--- config.mk ---
export PLATFORM = asap7
export DESIGN_NAME = pipelined_add_sub_flat
export DESIGN_NICKNAME = d
export VERILOG_FILES = /design/src/rtl/pipelined_add_sub_if.sv /design/src/rtl/pipelined_add_sub.sv /design/src/flat_wrapper.sv
export SDC_FILE = /design/constraint.sdc
export NUM_CORES = 1
export LEC_CHECK = 0
export BUFFER_PORTS_ARGS = -buffer_cell BUFx4_ASAP7_75t_R
export CORE_MARGIN = 1
export CORE_UTILIZATION = 35
export CORNER = WC
export DETAILED_ROUTE_END_ITERATION = 8
export PLACE_DENSITY = 0.59
export SYNTH_ARGS = -nofsm -noshare
export SYNTH_HDL_FRONTEND = slang
export SYNTH_SLANG_ARGS = --single-unit
--- constraint.sdc ---
# times in ps, capacitances in fF
create_clock -name clk -period 1140 [get_ports clk]
set_input_delay 285 -clock clk [delete_from_list [all_inputs] [get_ports clk]]
set_output_delay 285 -clock clk [all_outputs]
set_load 0.5 [all_outputs]
--- src/rtl/pipelined_add_sub_if.sv ---
// Operand/result handshake bundle for pipelined_add_sub.
// The master side drives operands and the result-ready signal; the slave side is the adder.
interface pipelined_add_sub_if #(
  parameter int WIDTH = 32
);
  logic             in_valid_i;
  logic             in_ready_o;
  logic [WIDTH-1:0] A_i;
  logic [WIDTH-1:0] B_i;
  logic             sub_i;
  logic             c_in;
  logic             out_valid_o;
  logic             out_ready_i;
  logic [WIDTH-1:0] S_o;
  logic             c_out;
  logic             ovf_o;

  modport master (
    output in_valid_i, A_i, B_i, sub_i, c_in, out_ready_i,
    input  in_ready_o, out_valid_o, S_o, c_out, ovf_o
  );

  modport slave (
    input  in_valid_i, A_i, B_i, sub_i, c_in, out_ready_i,
    output in_ready_o, out_valid_o, S_o, c_out, ovf_o
  );
endinterface

--- src/rtl/pipelined_add_sub.sv ---
// Skewed add/subtract pipeline: one CHUNK-bit slice resolved per stage, carry registered between
// stages, whole pipe advancing together under valid/ready backpressure.
module pipelined_add_sub #(
  parameter int WIDTH = 32,
  parameter int CHUNK = 8
) (
  input logic                clk,
  input logic                rst,
  pipelined_add_sub_if.slave bus
);
  localparam int NSTAGES = WIDTH / CHUNK;

  if (WIDTH % CHUNK != 0) begin : gBadConfig
    $error("pipelined_add_sub: WIDTH must be a multiple of CHUNK");
  end

  logic             adv;
  logic             outValid_q, outValid_d;
  logic             cOut_q, cOut_d;
  logic             ovf_q, ovf_d;
  logic [WIDTH-1:0] sum_q, sum_d;
  logic             lastCarry;
  logic             msbCarry;

  assign adv            = bus.out_ready_i | ~outValid_q;
  assign bus.in_ready_o = adv;

  // Stage k sees the operand bits not yet consumed, with its own slice in the low CHUNK bits.
  // Stage 0 is fed straight from the input port; later stages from the previous boundary registers.
  for (genvar k = 0; k < NSTAGES; k++) begin : gStage
    localparam int LO  = k * CHUNK;
    localparam int OPW = WIDTH - LO;

    logic                validIn;
    logic                subIn;
    logic                carryIn;
    logic [OPW-1:0]      opA;
    logic [OPW-1:0]      opB;
    logic [CHUNK:0]      sliceSum;
    logic [LO+CHUNK-1:0] sumAcc;

    assign sliceSum = {1'b0, opA[CHUNK-1:0]} + {1'b0, opB[CHUNK-1:0]} + {{CHUNK{1'b0}}, carryIn};

    if (k == 0) begin : gEntry
      // Subtraction is A + ~B + ~borrow, so the inversion happens once, at the entry.
      assign validIn = bus.in_valid_i;
      assign subIn   = bus.sub_i;
      assign carryIn = bus.sub_i ^ bus.c_in;
      assign opA     = bus.A_i;
      assign opB     = bus.sub_i ? ~bus.B_i : bus.B_i;
      assign sumAcc  = sliceSum[CHUNK-1:0];
    end else begin : gBoundary
      logic [LO-1:0] sumLow_q;

      always_ff @(posedge clk or posedge rst) begin
        if (rst) begin
          validIn  <= 1'b0;
          subIn    <= 1'b0;
          carryIn  <= 1'b0;
          opA      <= '0;
          opB      <= '0;
          sumLow_q <= '0;
        end else if (adv) begin
          validIn  <= gStage[k-1].validIn;
          subIn    <= gStage[k-1].subIn;
          carryIn  <= gStage[k-1].sliceSum[CHUNK];
          opA      <= gStage[k-1].opA[OPW+CHUNK-1:CHUNK];
          opB      <= gStage[k-1].opB[OPW+CHUNK-1:CHUNK];
          sumLow_q <= gStage[k-1].sumAcc;
        end
      end

      assign sumAcc = {sliceSum[CHUNK-1:0], sumLow_q};
    end
  end

  // Signed overflow: carry into the MSB differs from carry out of it.
  assign lastCarry = gStage[NSTAGES-1].sliceSum[CHUNK];
  assign msbCarry  = gStage[NSTAGES-1].opA[CHUNK-1] ^ gStage[NSTAGES-1].opB[CHUNK-1] ^
                     gStage[NSTAGES-1].sliceSum[CHUNK-1];

  assign outValid_d = gStage[NSTAGES-1].validIn;
  assign sum_d      = gStage[NSTAGES-1].sumAcc;
  assign cOut_d     = gStage[NSTAGES-1].subIn ^ lastCarry;
  assign ovf_d      = msbCarry ^ lastCarry;

  always_ff @(posedge clk or posedge rst) begin
    if (rst) begin
      outValid_q <= 1'b0;
      sum_q      <= '0;
      cOut_q     <= 1'b0;
      ovf_q      <= 1'b0;
    end else if (adv) begin
      outValid_q <= outValid_d;
      sum_q      <= sum_d;
      cOut_q     <= cOut_d;
      ovf_q      <= ovf_d;
    end
  end

  assign bus.out_valid_o = outValid_q;
  assign bus.S_o         = sum_q;
  assign bus.c_out       = cOut_q;
  assign bus.ovf_o       = ovf_q;
endmodule

--- src/flat_wrapper.sv ---
// flat-port wrapper written by rule: the top's interface ports become plain ports
module pipelined_add_sub_flat 
#(
  parameter int WIDTH = 32,
  parameter int CHUNK = 8
)
  (clk, rst, bus_in_valid_i, bus_A_i, bus_B_i, bus_sub_i, bus_c_in, bus_out_ready_i, bus_in_ready_o, bus_out_valid_o, bus_S_o, bus_c_out, bus_ovf_o);
  pipelined_add_sub_if #(.WIDTH(WIDTH)) bus_i ();
  input logic clk;
  input logic rst;
  input wire logic [$bits(bus_i.in_valid_i)-1:0] bus_in_valid_i;
  input wire logic [$bits(bus_i.A_i)-1:0] bus_A_i;
  input wire logic [$bits(bus_i.B_i)-1:0] bus_B_i;
  input wire logic [$bits(bus_i.sub_i)-1:0] bus_sub_i;
  input wire logic [$bits(bus_i.c_in)-1:0] bus_c_in;
  input wire logic [$bits(bus_i.out_ready_i)-1:0] bus_out_ready_i;
  output wire logic [$bits(bus_i.in_ready_o)-1:0] bus_in_ready_o;
  output wire logic [$bits(bus_i.out_valid_o)-1:0] bus_out_valid_o;
  output wire logic [$bits(bus_i.S_o)-1:0] bus_S_o;
  output wire logic [$bits(bus_i.c_out)-1:0] bus_c_out;
  output wire logic [$bits(bus_i.ovf_o)-1:0] bus_ovf_o;
  assign bus_i.in_valid_i = bus_in_valid_i;
  assign bus_i.A_i = bus_A_i;
  assign bus_i.B_i = bus_B_i;
  assign bus_i.sub_i = bus_sub_i;
  assign bus_i.c_in = bus_c_in;
  assign bus_i.out_ready_i = bus_out_ready_i;
  assign bus_in_ready_o = bus_i.in_ready_o;
  assign bus_out_valid_o = bus_i.out_valid_o;
  assign bus_S_o = bus_i.S_o;
  assign bus_c_out = bus_i.c_out;
  assign bus_ovf_o = bus_i.ovf_o;
  pipelined_add_sub #(.WIDTH(WIDTH), .CHUNK(CHUNK)) u_core (.clk(clk), .rst(rst), .bus(bus_i));
endmodule
== Word-level counts from Yosys, hierarchy flattened ==
Index checks and enable logic that the tools add are counted.

* $add $sub $neg: 8
* Multiplexer cells: 1
* Bitwise gates (word level): 8

{| class="wikitable"
|+ Operators with widths
! cell !! count
|-
| 8-bit by 8-bit adder with 9-bit output || 4
|-
| 9-bit by 1-bit adder with 9-bit output || 4
|-
| 32-bit two-way mux || 1
|-
| 32-bit inverter || 1
|-
| 1-bit XOR || 5
|-
| 1-bit inverter || 1
|-
| 1-bit bitwise OR || 1
|}

* Flip-flop bits (word level): 188
* Bits of input ports: 70
* Output and inout bits: 36

== Logic depth before layout (Yosys ltp) ==
Gate-level depths: netlist of run 1.

* Word-level depth: 4
* Gate-level depth with buffers: 12

== Worst setup path before layout of run 1 ==
OpenSTA, ideal clock, no wires.

* Path type: input to register
* From: in bus_sub_i
* To: reg u_core.gStage[1].gBoundary.sumLow_q[6]
* Library setup time: 34.1 ps
* Data arrival time: 876.6 ps
* Required time: 1105.9 ps
* Path slack: 229.3 ps
* Stages: 12
* Path through: BUFx6f -> BUFx2 -> BUFx2 -> XNOR2x2 -> FAx1 -> FAx1 -> INVx1 -> OA21x2 -> OA211x2 -> AO221x1 -> AND5x1 -> OR3x1

* Longest elaborated chain between the ends: 3

{| class="wikitable"
|+ RTL lines
! element !! line !! text
|-
| start: declaration || flat_wrapper.sv:14 || <nowiki>input wire logic [$bits(bus_i.sub_i)-1:0] bus_sub_i;</nowiki>
|-
| 32-bit two-way mux || pipelined_add_sub.sv:50 || <nowiki>assign opB = bus.sub_i ? ~bus.B_i : bus.B_i;</nowiki>
|-
| 8-bit by 8-bit adder with 9-bit output || pipelined_add_sub.sv:42 || <nowiki>assign sliceSum = {1'b0, opA[CHUNK-1:0]} + {1'b0, opB[CHUNK-1:0]} + {{CHUNK{1'b0}}, carryIn};</nowiki>
|-
| 9-bit by 1-bit adder with 9-bit output * || pipelined_add_sub.sv:42 ||
|-
| end signal: assignment || pipelined_add_sub.sv:69 || <nowiki>sumLow_q <= gStage[k-1].sumAcc;</nowiki>
|-
| end: declaration || pipelined_add_sub.sv:53 || <nowiki>logic [LO-1:0] sumLow_q;</nowiki>
|}

Mark *: on every way between the ends. The rest lies on a longest branch, timed or not.
A chain may end at the register's enable or synchronous reset.

== Worst setup path after layout of run 1 ==
* From: in bus_out_ready_i
* To: out bus_in_ready_o

* Longest elaborated chain between the ends: 1

{| class="wikitable"
|+ RTL lines
! element !! line !! text
|-
| start: declaration || flat_wrapper.sv:16 || <nowiki>input wire logic [$bits(bus_i.out_ready_i)-1:0] bus_out_ready_i;</nowiki>
|-
| 1-bit bitwise OR || pipelined_add_sub.sv:25 || <nowiki>assign adv = bus.out_ready_i | ~outValid_q;</nowiki>
|-
| end: declaration || flat_wrapper.sv:17 || <nowiki>output wire logic [$bits(bus_i.in_ready_o)-1:0] bus_in_ready_o;</nowiki>
|}

No other way between the ends.

==> results of run 1 <==
worst max-delay path: stages:
cell	delay, ps
BUFx4	36
NOR2x1	36
INVx6	67
BUFx4	75
power breakdown:
group / leakage [nW] / switching (mW) / internal [mW]
registers: 477 / 0.0504 / 0.253
logic: 903 / 0.135 / 0.195
clock network: 102 / 0.0576 / 0.0639
metrics by stage:
stage               area, um2  total power [mW]
finish                    168             0.757
global route              168             0.790
CTS                       168             0.765
detailed placement        162             0.643
global placement          162             0.640
floorplan                 150             0.587
layer usage:
layer | up-vias | GRT usage | share of wire
M2 | 4715 | 0.145 | 0.43
M4 | 77 | 0.0201 | 0.063
M6 | 0 | 0 | 0
M3 | 273 | 0.114 | 0.48
M7 | - | 0 | 0
M1 | 3186 | - | -
M5 | 0 | 0.0207 | 0.031
registers in the layout, summed over array words and instances (netlist names):
| register | cells |
|---|---|
| u_core.bus.S_o | 32 |
| u_core.bus.c_out | 1 |
| u_core.bus.out_valid_o | 1 |
| u_core.bus.ovf_o | 1 |
| u_core.gStage.carryIn | 3 |
| u_core.gStage.gBoundary.sumLow_q | 48 |
| u_core.gStage.opA | 48 |
| u_core.gStage.opB | 48 |
| u_core.gStage.subIn | 3 |
| u_core.gStage.validIn | 3 |
placed cells by master (no fill, tap or decap), types with 31 or more instances in the layout:
cell / instances
DFFASRHQNx1: 188
TIEHIx1: 188
BUFx4: 106
AND2x2: 90
AOI21x1: 78
AO21x1: 70
INVx1: 64
NAND2x1: 57
NOR2x1: 56
OA21x2: 56
XOR2x2: 43
XNOR2x2: 31
kinds of logic (layout without fill, tap and decap cells):
kind of cell,Yosys count,in the layout
AOI/OAI and AO/OA,234,234
other,1,188
buffers and inverters,117,212
DFF,188,188
and+or+nand+nor,228,228
xor gates and xnor gates,79,79
adders and majority gates,36,36
how the worst max path moves through the flow:
stage / endpoint / slack (ps)
after global routing: bus_in_ready_o / 333
after global placement: u_core.gStage[1].gBoundary.sumLow_q[6] / 247
after detailed placement: u_core.gStage[1].gBoundary.sumLow_q[6] / 244
after CTS: bus_in_ready_o / 341
final: bus_in_ready_o / 343
after floorplan: u_core.gStage[1].gBoundary.sumLow_q[6] / 229
area by class of cell:
type / count / area (um2)
clock buffers: 22 / 4.23
multi-input cells: 577 / 63.5
well taps: 148 / 4.32
fillers: 1956 / 233
flip-flops and latches: 188 / 71.3
repair buffers: 114 / 11.6
clock inverters: 9 / 1.33
tie cells: 188 / 8.22
inverters: 67 / 3.09
==> impl_metrics.yaml, run 1 <==
outcome:
  status: "finished, final reports clean"
floorplanning:
  rows: 74
  die_area_um2: 489
  start_util: 0.354
  die_x_um: 22.1
  core_um2: 400
  die_y_um: 22.1
  ios: 106
setup_path:
  rr_worst_depth: 10
  crit_type: "in -> out"
  reg2reg_slack_ps: 591
  arrival_ps: 512
  crit_path_end_kind: "output pin"
  cp.required_ps: 855
  cp_max_fo: 70
  start_kind: "primary input"
  r2r_end: "u_core.gStage[2].carryIn"
  worstSetupStartpoint: "bus_out_ready_i"
  r2r_start: "u_core.gStage[1].opA[0]"
grt:
  overflow: 0
  grt_pass1_wl_um: 3850
  grt_max_degree: 75
  grt_usage: 0.0609
  grt_pass1_vias: 7793
clock_tree:
  clk_path_buf_depth: 2
  h-tree-depth: 4
  postCtsSetupBuffers: 0
  cts_tree: "done"
  root_buffer: "BUFx4"
  cts.sinks: 188
  clk_pin_slew_ps: 26
  clk_latency_ps: 129
  ctsResizeCount: 0
  cts_hold_buf: 0
  numCtsBuffers: 17
routing:
  drcViolationCount: 0
  wirelength_um: 2330
  vias: 8251
  route.layer.m2.wl_um: 1000
  vias_per_cell: 6.28
  post_drt_wl_per_cell_um: 1.78
  wl_m4_um: 146
  drtIter0Drc: 162
  postRouteAntennaNets: 0
  dr_wl_m3_um: 1110
  dr.pass1.iters: 3
synthesis:
  dominantRegCellSynth: "DFFASRHQNx1"
  ys.warnings.count: 1
  syn_inst: 883
  synth_compound_area_frac: 0.179
  yosys.area_share.simple: 0.142
  synth-xor-area-share: 0.0900
  synth_comb_area_leader: "compound AO/OA/AOI/OAI gates"
  synth_area_um2: 142
  synth_seq_cells: 188
  ys_seq_area_frac: 0.503
  synthAdderAreaFrac: 0.0375
  yosysMostFrequentCell: "DFFASRHQNx1"
  synth_cell_types: 37
  async_reset_ff_frac: 1.00
  synth_area_leaders: "DFFASRHQNx1 50%, AOI21x1 6.4%, AND2x2 5.6%"
  synth_top_area_share: 0.503
  yosysTopAreaCell: "DFFASRHQNx1"
  synth_commonest_cells: "188 x DFFASRHQNx1, 90 x AND2x2, 78 x AOI21x1, 70 x AO21x1, 65 x INVx1"
  syn_area_per_cell_um2: 0.160
finish:
  diodes: 0
  final_nets: 1231
  drive_gt1_frac: 0.358
  final_util: 0.419
  finalNonFillerCells: 1313
  synthToLayoutAreaGrowth_pct: 18.4
sta:
  holdWs_ps: 74.4
  finalHoldViolCount: 0
  min_period_ps: 797
  tns_ps: 0
  clock.fmax_mhz: 1250
  finClkSkew_ps: 8.27
  finalSetupViolCount: 0
  relSlewSlack: 0.264
  rsz0062_at_grt: "no"
  maxSlewViolCount: 0
  worstMarginPinSlew_ps: 235
  finalCritPeriodShare: 0.700
  fin_ws_ps: 343
power:
  leakagePower_nw: 1480
  p_per_area_mw_per_mm2: 4520
  ir_worst_vdd_mv: 1.21
hold_path:
  hold_start: "u_core.gStage[1].gBoundary.sumLow_q[1]"
  hold_depth: 1
  min_to: "u_core.gStage[2].gBoundary.sumLow_q[1]"
  hp-class: "reg -> reg"
place:
  dp_cells: 1282
  io_buffers: 105
  place_ws_ps: 244
  place_congestion: 0.510
  dpl.hpwl_um: 1580
job:
  drv_cap: 0
(Power assumes the default switching activity.)
==> run 2: changes to the inputs <==
PLACE_DENSITY = 0.57   (was 0.59)
clock period = 790 ps   (was 1140 ps; I/O delays follow)
==> run 2 against run 1 <==
  * Die area did not move
  * Hold slack got worse by 0.86 ps
  * Critical path depth rose by 6
  * Largest power group unchanged
  * Highest routed layer unchanged
==> impl_metrics.yaml, run 2 (synthesis gave the netlist of run 1 again) <==
outcome:
  status: "finished, final reports clean"
clock_tree:
  numCtsBuffers: 17
  cts_tree: "done"
  h-tree-depth: 4
  cts.sinks: 188
  clk_path_buf_depth: 2
  cts_hold_buf: 0
  ctsResizeCount: 0
  postCtsSetupBuffers: 0
  root_buffer: "BUFx4"
  clk_latency_ps: 132
  clk_pin_slew_ps: 26
finish:
  reg.largest.list: "u_core.gStage.gBoundary.sumLow_q x48, u_core.gStage.opA x48, u_core.gStage.opB x48"
  synthToLayoutAreaGrowth_pct: 18.2
  final_nets: 1235
  drive_gt1_frac: 0.360
  diodes: 0
  finalNonFillerCells: 1316
  mostFrequentLayoutCells: "188 x DFFASRHQNx1, 188 x TIEHIx1, 106 x BUFx4, 90 x AND2x2, 78 x AOI21x1"
power:
  swShare: 0.322
  p_seq_frac: 0.406
  ir_worst_vdd_mv: 1.60
  cellInternalPower_mw: 0.732
  leakagePower_nw: 1480
  switchingPower_mw: 0.348
  clkPwrFrac: 0.152
  comb_power_share: 0.442
  p_per_area_mw_per_mm2: 6460
sta:
  min_period_ps: 623
  tns_ps: 0
  worstMarginPinSlew_ps: 219
  maxSlewViolCount: 0
  finalSetupViolCount: 0
  finClkSkew_ps: 9.09
  rsz0062_at_grt: "no"
  finalHoldViolCount: 0
  finalCritPeriodShare: 0.788
  clock.fmax_mhz: 1610
  relSlewSlack: 0.316
floorplanning:
  ios: 106
  die_x_um: 22.1
  die_y_um: 22.1
  rows: 74
  core_um2: 400
  die_area_um2: 489
  start_util: 0.354
setup_path:
  r2r_start: "u_core.gStage[1].opA[0]"
  reg2reg_slack_ps: 237
  cp_max_fo: 4
  worstSetupStartpoint: "bus_sub_i"
  rr_worst_depth: 10
  start_kind: "primary input"
  crit_type: "in -> reg"
  crit_path_end_kind: "flip-flop"
  r2r_end: "u_core.gStage[2].carryIn"
  arrival_ps: 713
  cp.required_ps: 880
job:
  drv_cap: 0
routing:
  postRouteAntennaNets: 0
  wirelength_um: 2360
  vias: 8194
  vias_per_cell: 6.23
  drtIter0Drc: 199
  dr.pass1.iters: 3
  post_drt_wl_per_cell_um: 1.79
  drcViolationCount: 0
place:
  io_buffers: 105
  dpl.hpwl_um: 1600
  place_congestion: 0.513
  dp_cells: 1286
hold_path:
  min_to: "u_core.gStage[3].subIn"
  hp-class: "reg -> reg"
  hold_depth: 1
  hold_start: "u_core.gStage[2].subIn"
grt:
  grt_max_degree: 93
  overflow: 0
  grt_usage: 0.0624
  grt_pass1_vias: 7948
  grt_pass1_wl_um: 3910
[run 2: per-layer routing]
layer	share of wire	routed length [um]	global-route usage	up-vias
M1	-	-	-	3193
M2	0.42	995	0.146	4642
M3	0.47	1110	0.117	284
M4	0.066	157	0.0210	75
M5	0.041	98	0.0249	0
M6	0	0	0	0
M7	0	0	0	-
[run 2: worst max path at each step]
stage | cells after the start | slack, ps | to
6_report | 10 | 167 | u_core.gStage[1].gBoundary.sumLow_q[6]
5_1_grt | 3 | 152 | bus_in_ready_o
4_1_cts | 3 | 167 | bus_in_ready_o
3_5_place_dp | 10 | 43 | u_core.gStage[1].gBoundary.sumLow_q[6]
3_3_place_gp | 10 | 49 | u_core.gStage[1].gBoundary.sumLow_q[6]
2_1_floorplan | 12 | 11 | u_core.gStage[1].gBoundary.sumLow_q[6]
[run 2: area by class of cell]
cell class	instances	area, um2
fill	1979	233
inverter	67	3.09
clock inverter	8	0.948
sequential	188	71.3
multi-input combinational	577	63.5
timing repair buffer	118	12.0
tie	188	8.22
clock buffer	22	3.97
tap	148	4.32
[run 2: critical path, stage by stage]
cell	delay [ps]
BUFx4	35
XNOR2x2	60
FAx1	87
FAx1	78
INVx1	35
OA21x2	40
OA211x2	37
AO221x1	48
AND5x1	65
OR3x1	26
[run 2: stage by stage]
step / worst slack [ps] / util / hold WS, ps / power (mW) / instance area (um2)
floorplan: 11.4 / - / 77.1 / 0.847 / 150
global placement: 49.1 / 0.406 / 78.4 / 0.924 / 162
detailed placement: 42.8 / 0.406 / 80.0 / 0.927 / 162
CTS: 167 / 0.418 / 74.3 / 1.09 / 167
global route: 152 / 0.418 / 76.9 / 1.13 / 167
finish: 167 / 0.418 / 73.5 / 1.08 / 167
[run 2: power groups by stage]
stage	logic (mW)	clock network, mW	registers, mW
finish	0.478	0.165	0.439
floorplan	0.412	0	0.435
CTS	0.484	0.169	0.440
detailed placement	0.483	0	0.444
global placement	0.480	0	0.444
global route	0.508	0.176	0.447
==> run 3: changes to the inputs <==
PLACE_DENSITY = 0.59   (was 0.57)
clock period = 510 ps   (was 790 ps; I/O delays follow)
==> run 3 against run 2 <==
  * The flow now finishes with violations (negative setup slack)
  * Sequential cell count did not move
  * Combinational power rose by 63%
  * Critical path type is now reg -> reg
  * Cell count rose by 4.2%
  * Via count rose by 3.4%
  * Clock skew fell by 0.52 ps
  * Die area did not move
  * Hold slack got worse by 41 ps
  * Routed wire length rose by 1.4%
  * Final area rose by 3.2%
  * Clock-buffer cell count fell by 3
  * Worst setup slack got worse by 170 ps
  * Critical path depth did not move
  * Largest cell class unchanged
==> impl_metrics.yaml, run 3 (synthesis gave the netlist of run 1 again) <==
outcome:
  status: "finished with violations"
  violations: "negative setup slack"
power:
  p_per_area_mw_per_mm2: 10000
  leakagePower_nw: 1560
  ir_worst_vdd_mv: 3.64
clock_tree:
  clk_latency_ps: 131
  cts_tree: "done"
  clk_pin_slew_ps: 27
  h-tree-depth: 4
  clk_path_buf_depth: 2
  root_buffer: "BUFx4"
  numCtsBuffers: 17
  cts.sinks: 188
place:
  io_buffers: 105
  place_congestion: 0.538
  dpl.hpwl_um: 1690
setup_path:
  crit_end: "u_core.gStage[2].carryIn"
  r2r_start: "u_core.gStage[1].carryIn"
  crit_type: "reg -> reg"
  arrival_ps: 609
  max_stage_delay_ps: 94
  rr_worst_depth: 10
  worstSetupStartpoint: "u_core.gStage[1].carryIn"
  cp_max_fo: 2
  crit_path_end_kind: "flip-flop"
  cp.required_ps: 605
  start_kind: "flip-flop"
  crit_top_cell: "MAJx2"
  reg2reg_slack_ps: -5
  path_cells: "INVx2 > FAx1 > INVx1 > FAx1 > MAJx2 > MAJx2 > MAJx2 > MAJx2 > MAJx2 > AOI221x1"
  crit_path_top_delay_cell: "DFFASRHQNx1"
  r2r_end: "u_core.gStage[2].carryIn"
floorplanning:
  die_x_um: 22.1
  core_um2: 400
  rows: 74
  ios: 106
  start_util: 0.354
  die_area_um2: 489
  die_y_um: 22.1
hold_path:
  hp-class: "in -> async"
sta:
  clock.fmax_mhz: 1940
  relSlewSlack: 0.360
  rsz0062_at_grt: "yes"
  tns_ps: -6.20
  finalSetupViolCount: 2
  finClkSkew_ps: 8.57
  fin_ws_ps: -4.52
  holdWs_ps: 32.4
  worstMarginPinSlew_ps: 205
  finalCritPeriodShare: 1.01
  finalHoldViolCount: 0
  min_period_ps: 515
  maxSlewViolCount: 0
routing:
  postRouteAntennaNets: 0
  vias_per_cell: 6.18
  dr.pass1.iters: 4
  wirelength_um: 2400
  drcViolationCount: 0
  drtIter0Drc: 171
  post_drt_wl_per_cell_um: 1.75
  vias: 8474
grt:
  grt_pass1_vias: 8193
  grt_max_degree: 82
  grt_usage: 0.0626
  overflow: 0
  grt_pass1_wl_um: 3980
job:
  drv_cap: 0
finish:
  drive_gt1_frac: 0.394
  diodes: 0
  final_nets: 1288
  synthToLayoutAreaGrowth_pct: 22.0
  reg.largest.list: "u_core.gStage.gBoundary.sumLow_q x48, u_core.gStage.opA x48, u_core.gStage.opB x48"
  mostFrequentLayoutCells: "188 x DFFASRHQNx1, 188 x TIEHIx1, 106 x BUFx4, 90 x AND2x2, 78 x AOI21x1"
[run 3: worst min-delay path by stage]
stage	to	startpoint	slack [ps]
finish	u_core.bus.c_out	rst	32
global route	u_core.gStage[1].opA[20]	bus_A_i[28]	24
CTS	u_core.gStage[1].opA[5]	bus_A_i[13]	28
detailed placement	u_core.bus.out_valid_o	u_core.gStage[3].validIn	80
global placement	u_core.bus.out_valid_o	u_core.gStage[3].validIn	78
floorplan	u_core.bus.out_valid_o	u_core.gStage[3].validIn	77
[run 3: repair_timing]
item | CTS | global route
pin swaps | 10 | 11
setup buffers | 3 | 8
gates resized for setup | 5 | 2
endpoints found under the setup margin | 6 | 8
hold buffers | 0 | 0
[run 3: where the power goes]
part / internal, mW / leakage [nW] / total [mW] / switching [mW]
logic: 0.466 / 981 / 0.780 / 0.313
clock network: 0.134 / 100 / 0.269 / 0.135
registers: 0.566 / 477 / 0.682 / 0.115
total: 1.17 / 1560 / 1.73 / 0.564
[run 3: worst max-delay path: cells and delay by family, from the launching register on]
family / cells / cell delay (ps)
AOI/OAI and AO/OA: 1 / 21
adders and majority gates: 7 / 309
buffers and inverters: 2 / 53
DFF: 1 / 94
[run 3: area by class of cell]
class                   instances  area [um2]
clock inverters                13        1.74
tie cells                     188        8.22
repair buffers                171        16.6
flip-flops and latches        188        71.3
multi-input cells             577        63.6
clock buffers                  19        3.78
inverters                      67        3.21
well taps                     148        4.32
fillers                      1996         228
[run 3: routing by layer]
layer  up-vias  routed length (um)  track usage
M3         245                1180        0.121
M4          81                 132       0.0187
M5           0                  97       0.0231
M2        4849                 987        0.145
M7           -                   0            0
M1        3299                   -            -
M6           0                   0            0
[run 3: metrics by stage]
step,power (mW),setup slack (ps),cells,utilization,instance area [um2]
6_report,1.73,-4.52,1371,0.431,173
5_1_grt,1.81,-28.0,1371,0.431,173
4_1_cts,1.74,-15.0,1363,0.430,172
3_5_place_dp,1.47,-85.6,1328,0.415,166
3_3_place_gp,1.46,-84.3,1328,0.415,166
2_1_floorplan,1.31,-159,1070,-,150
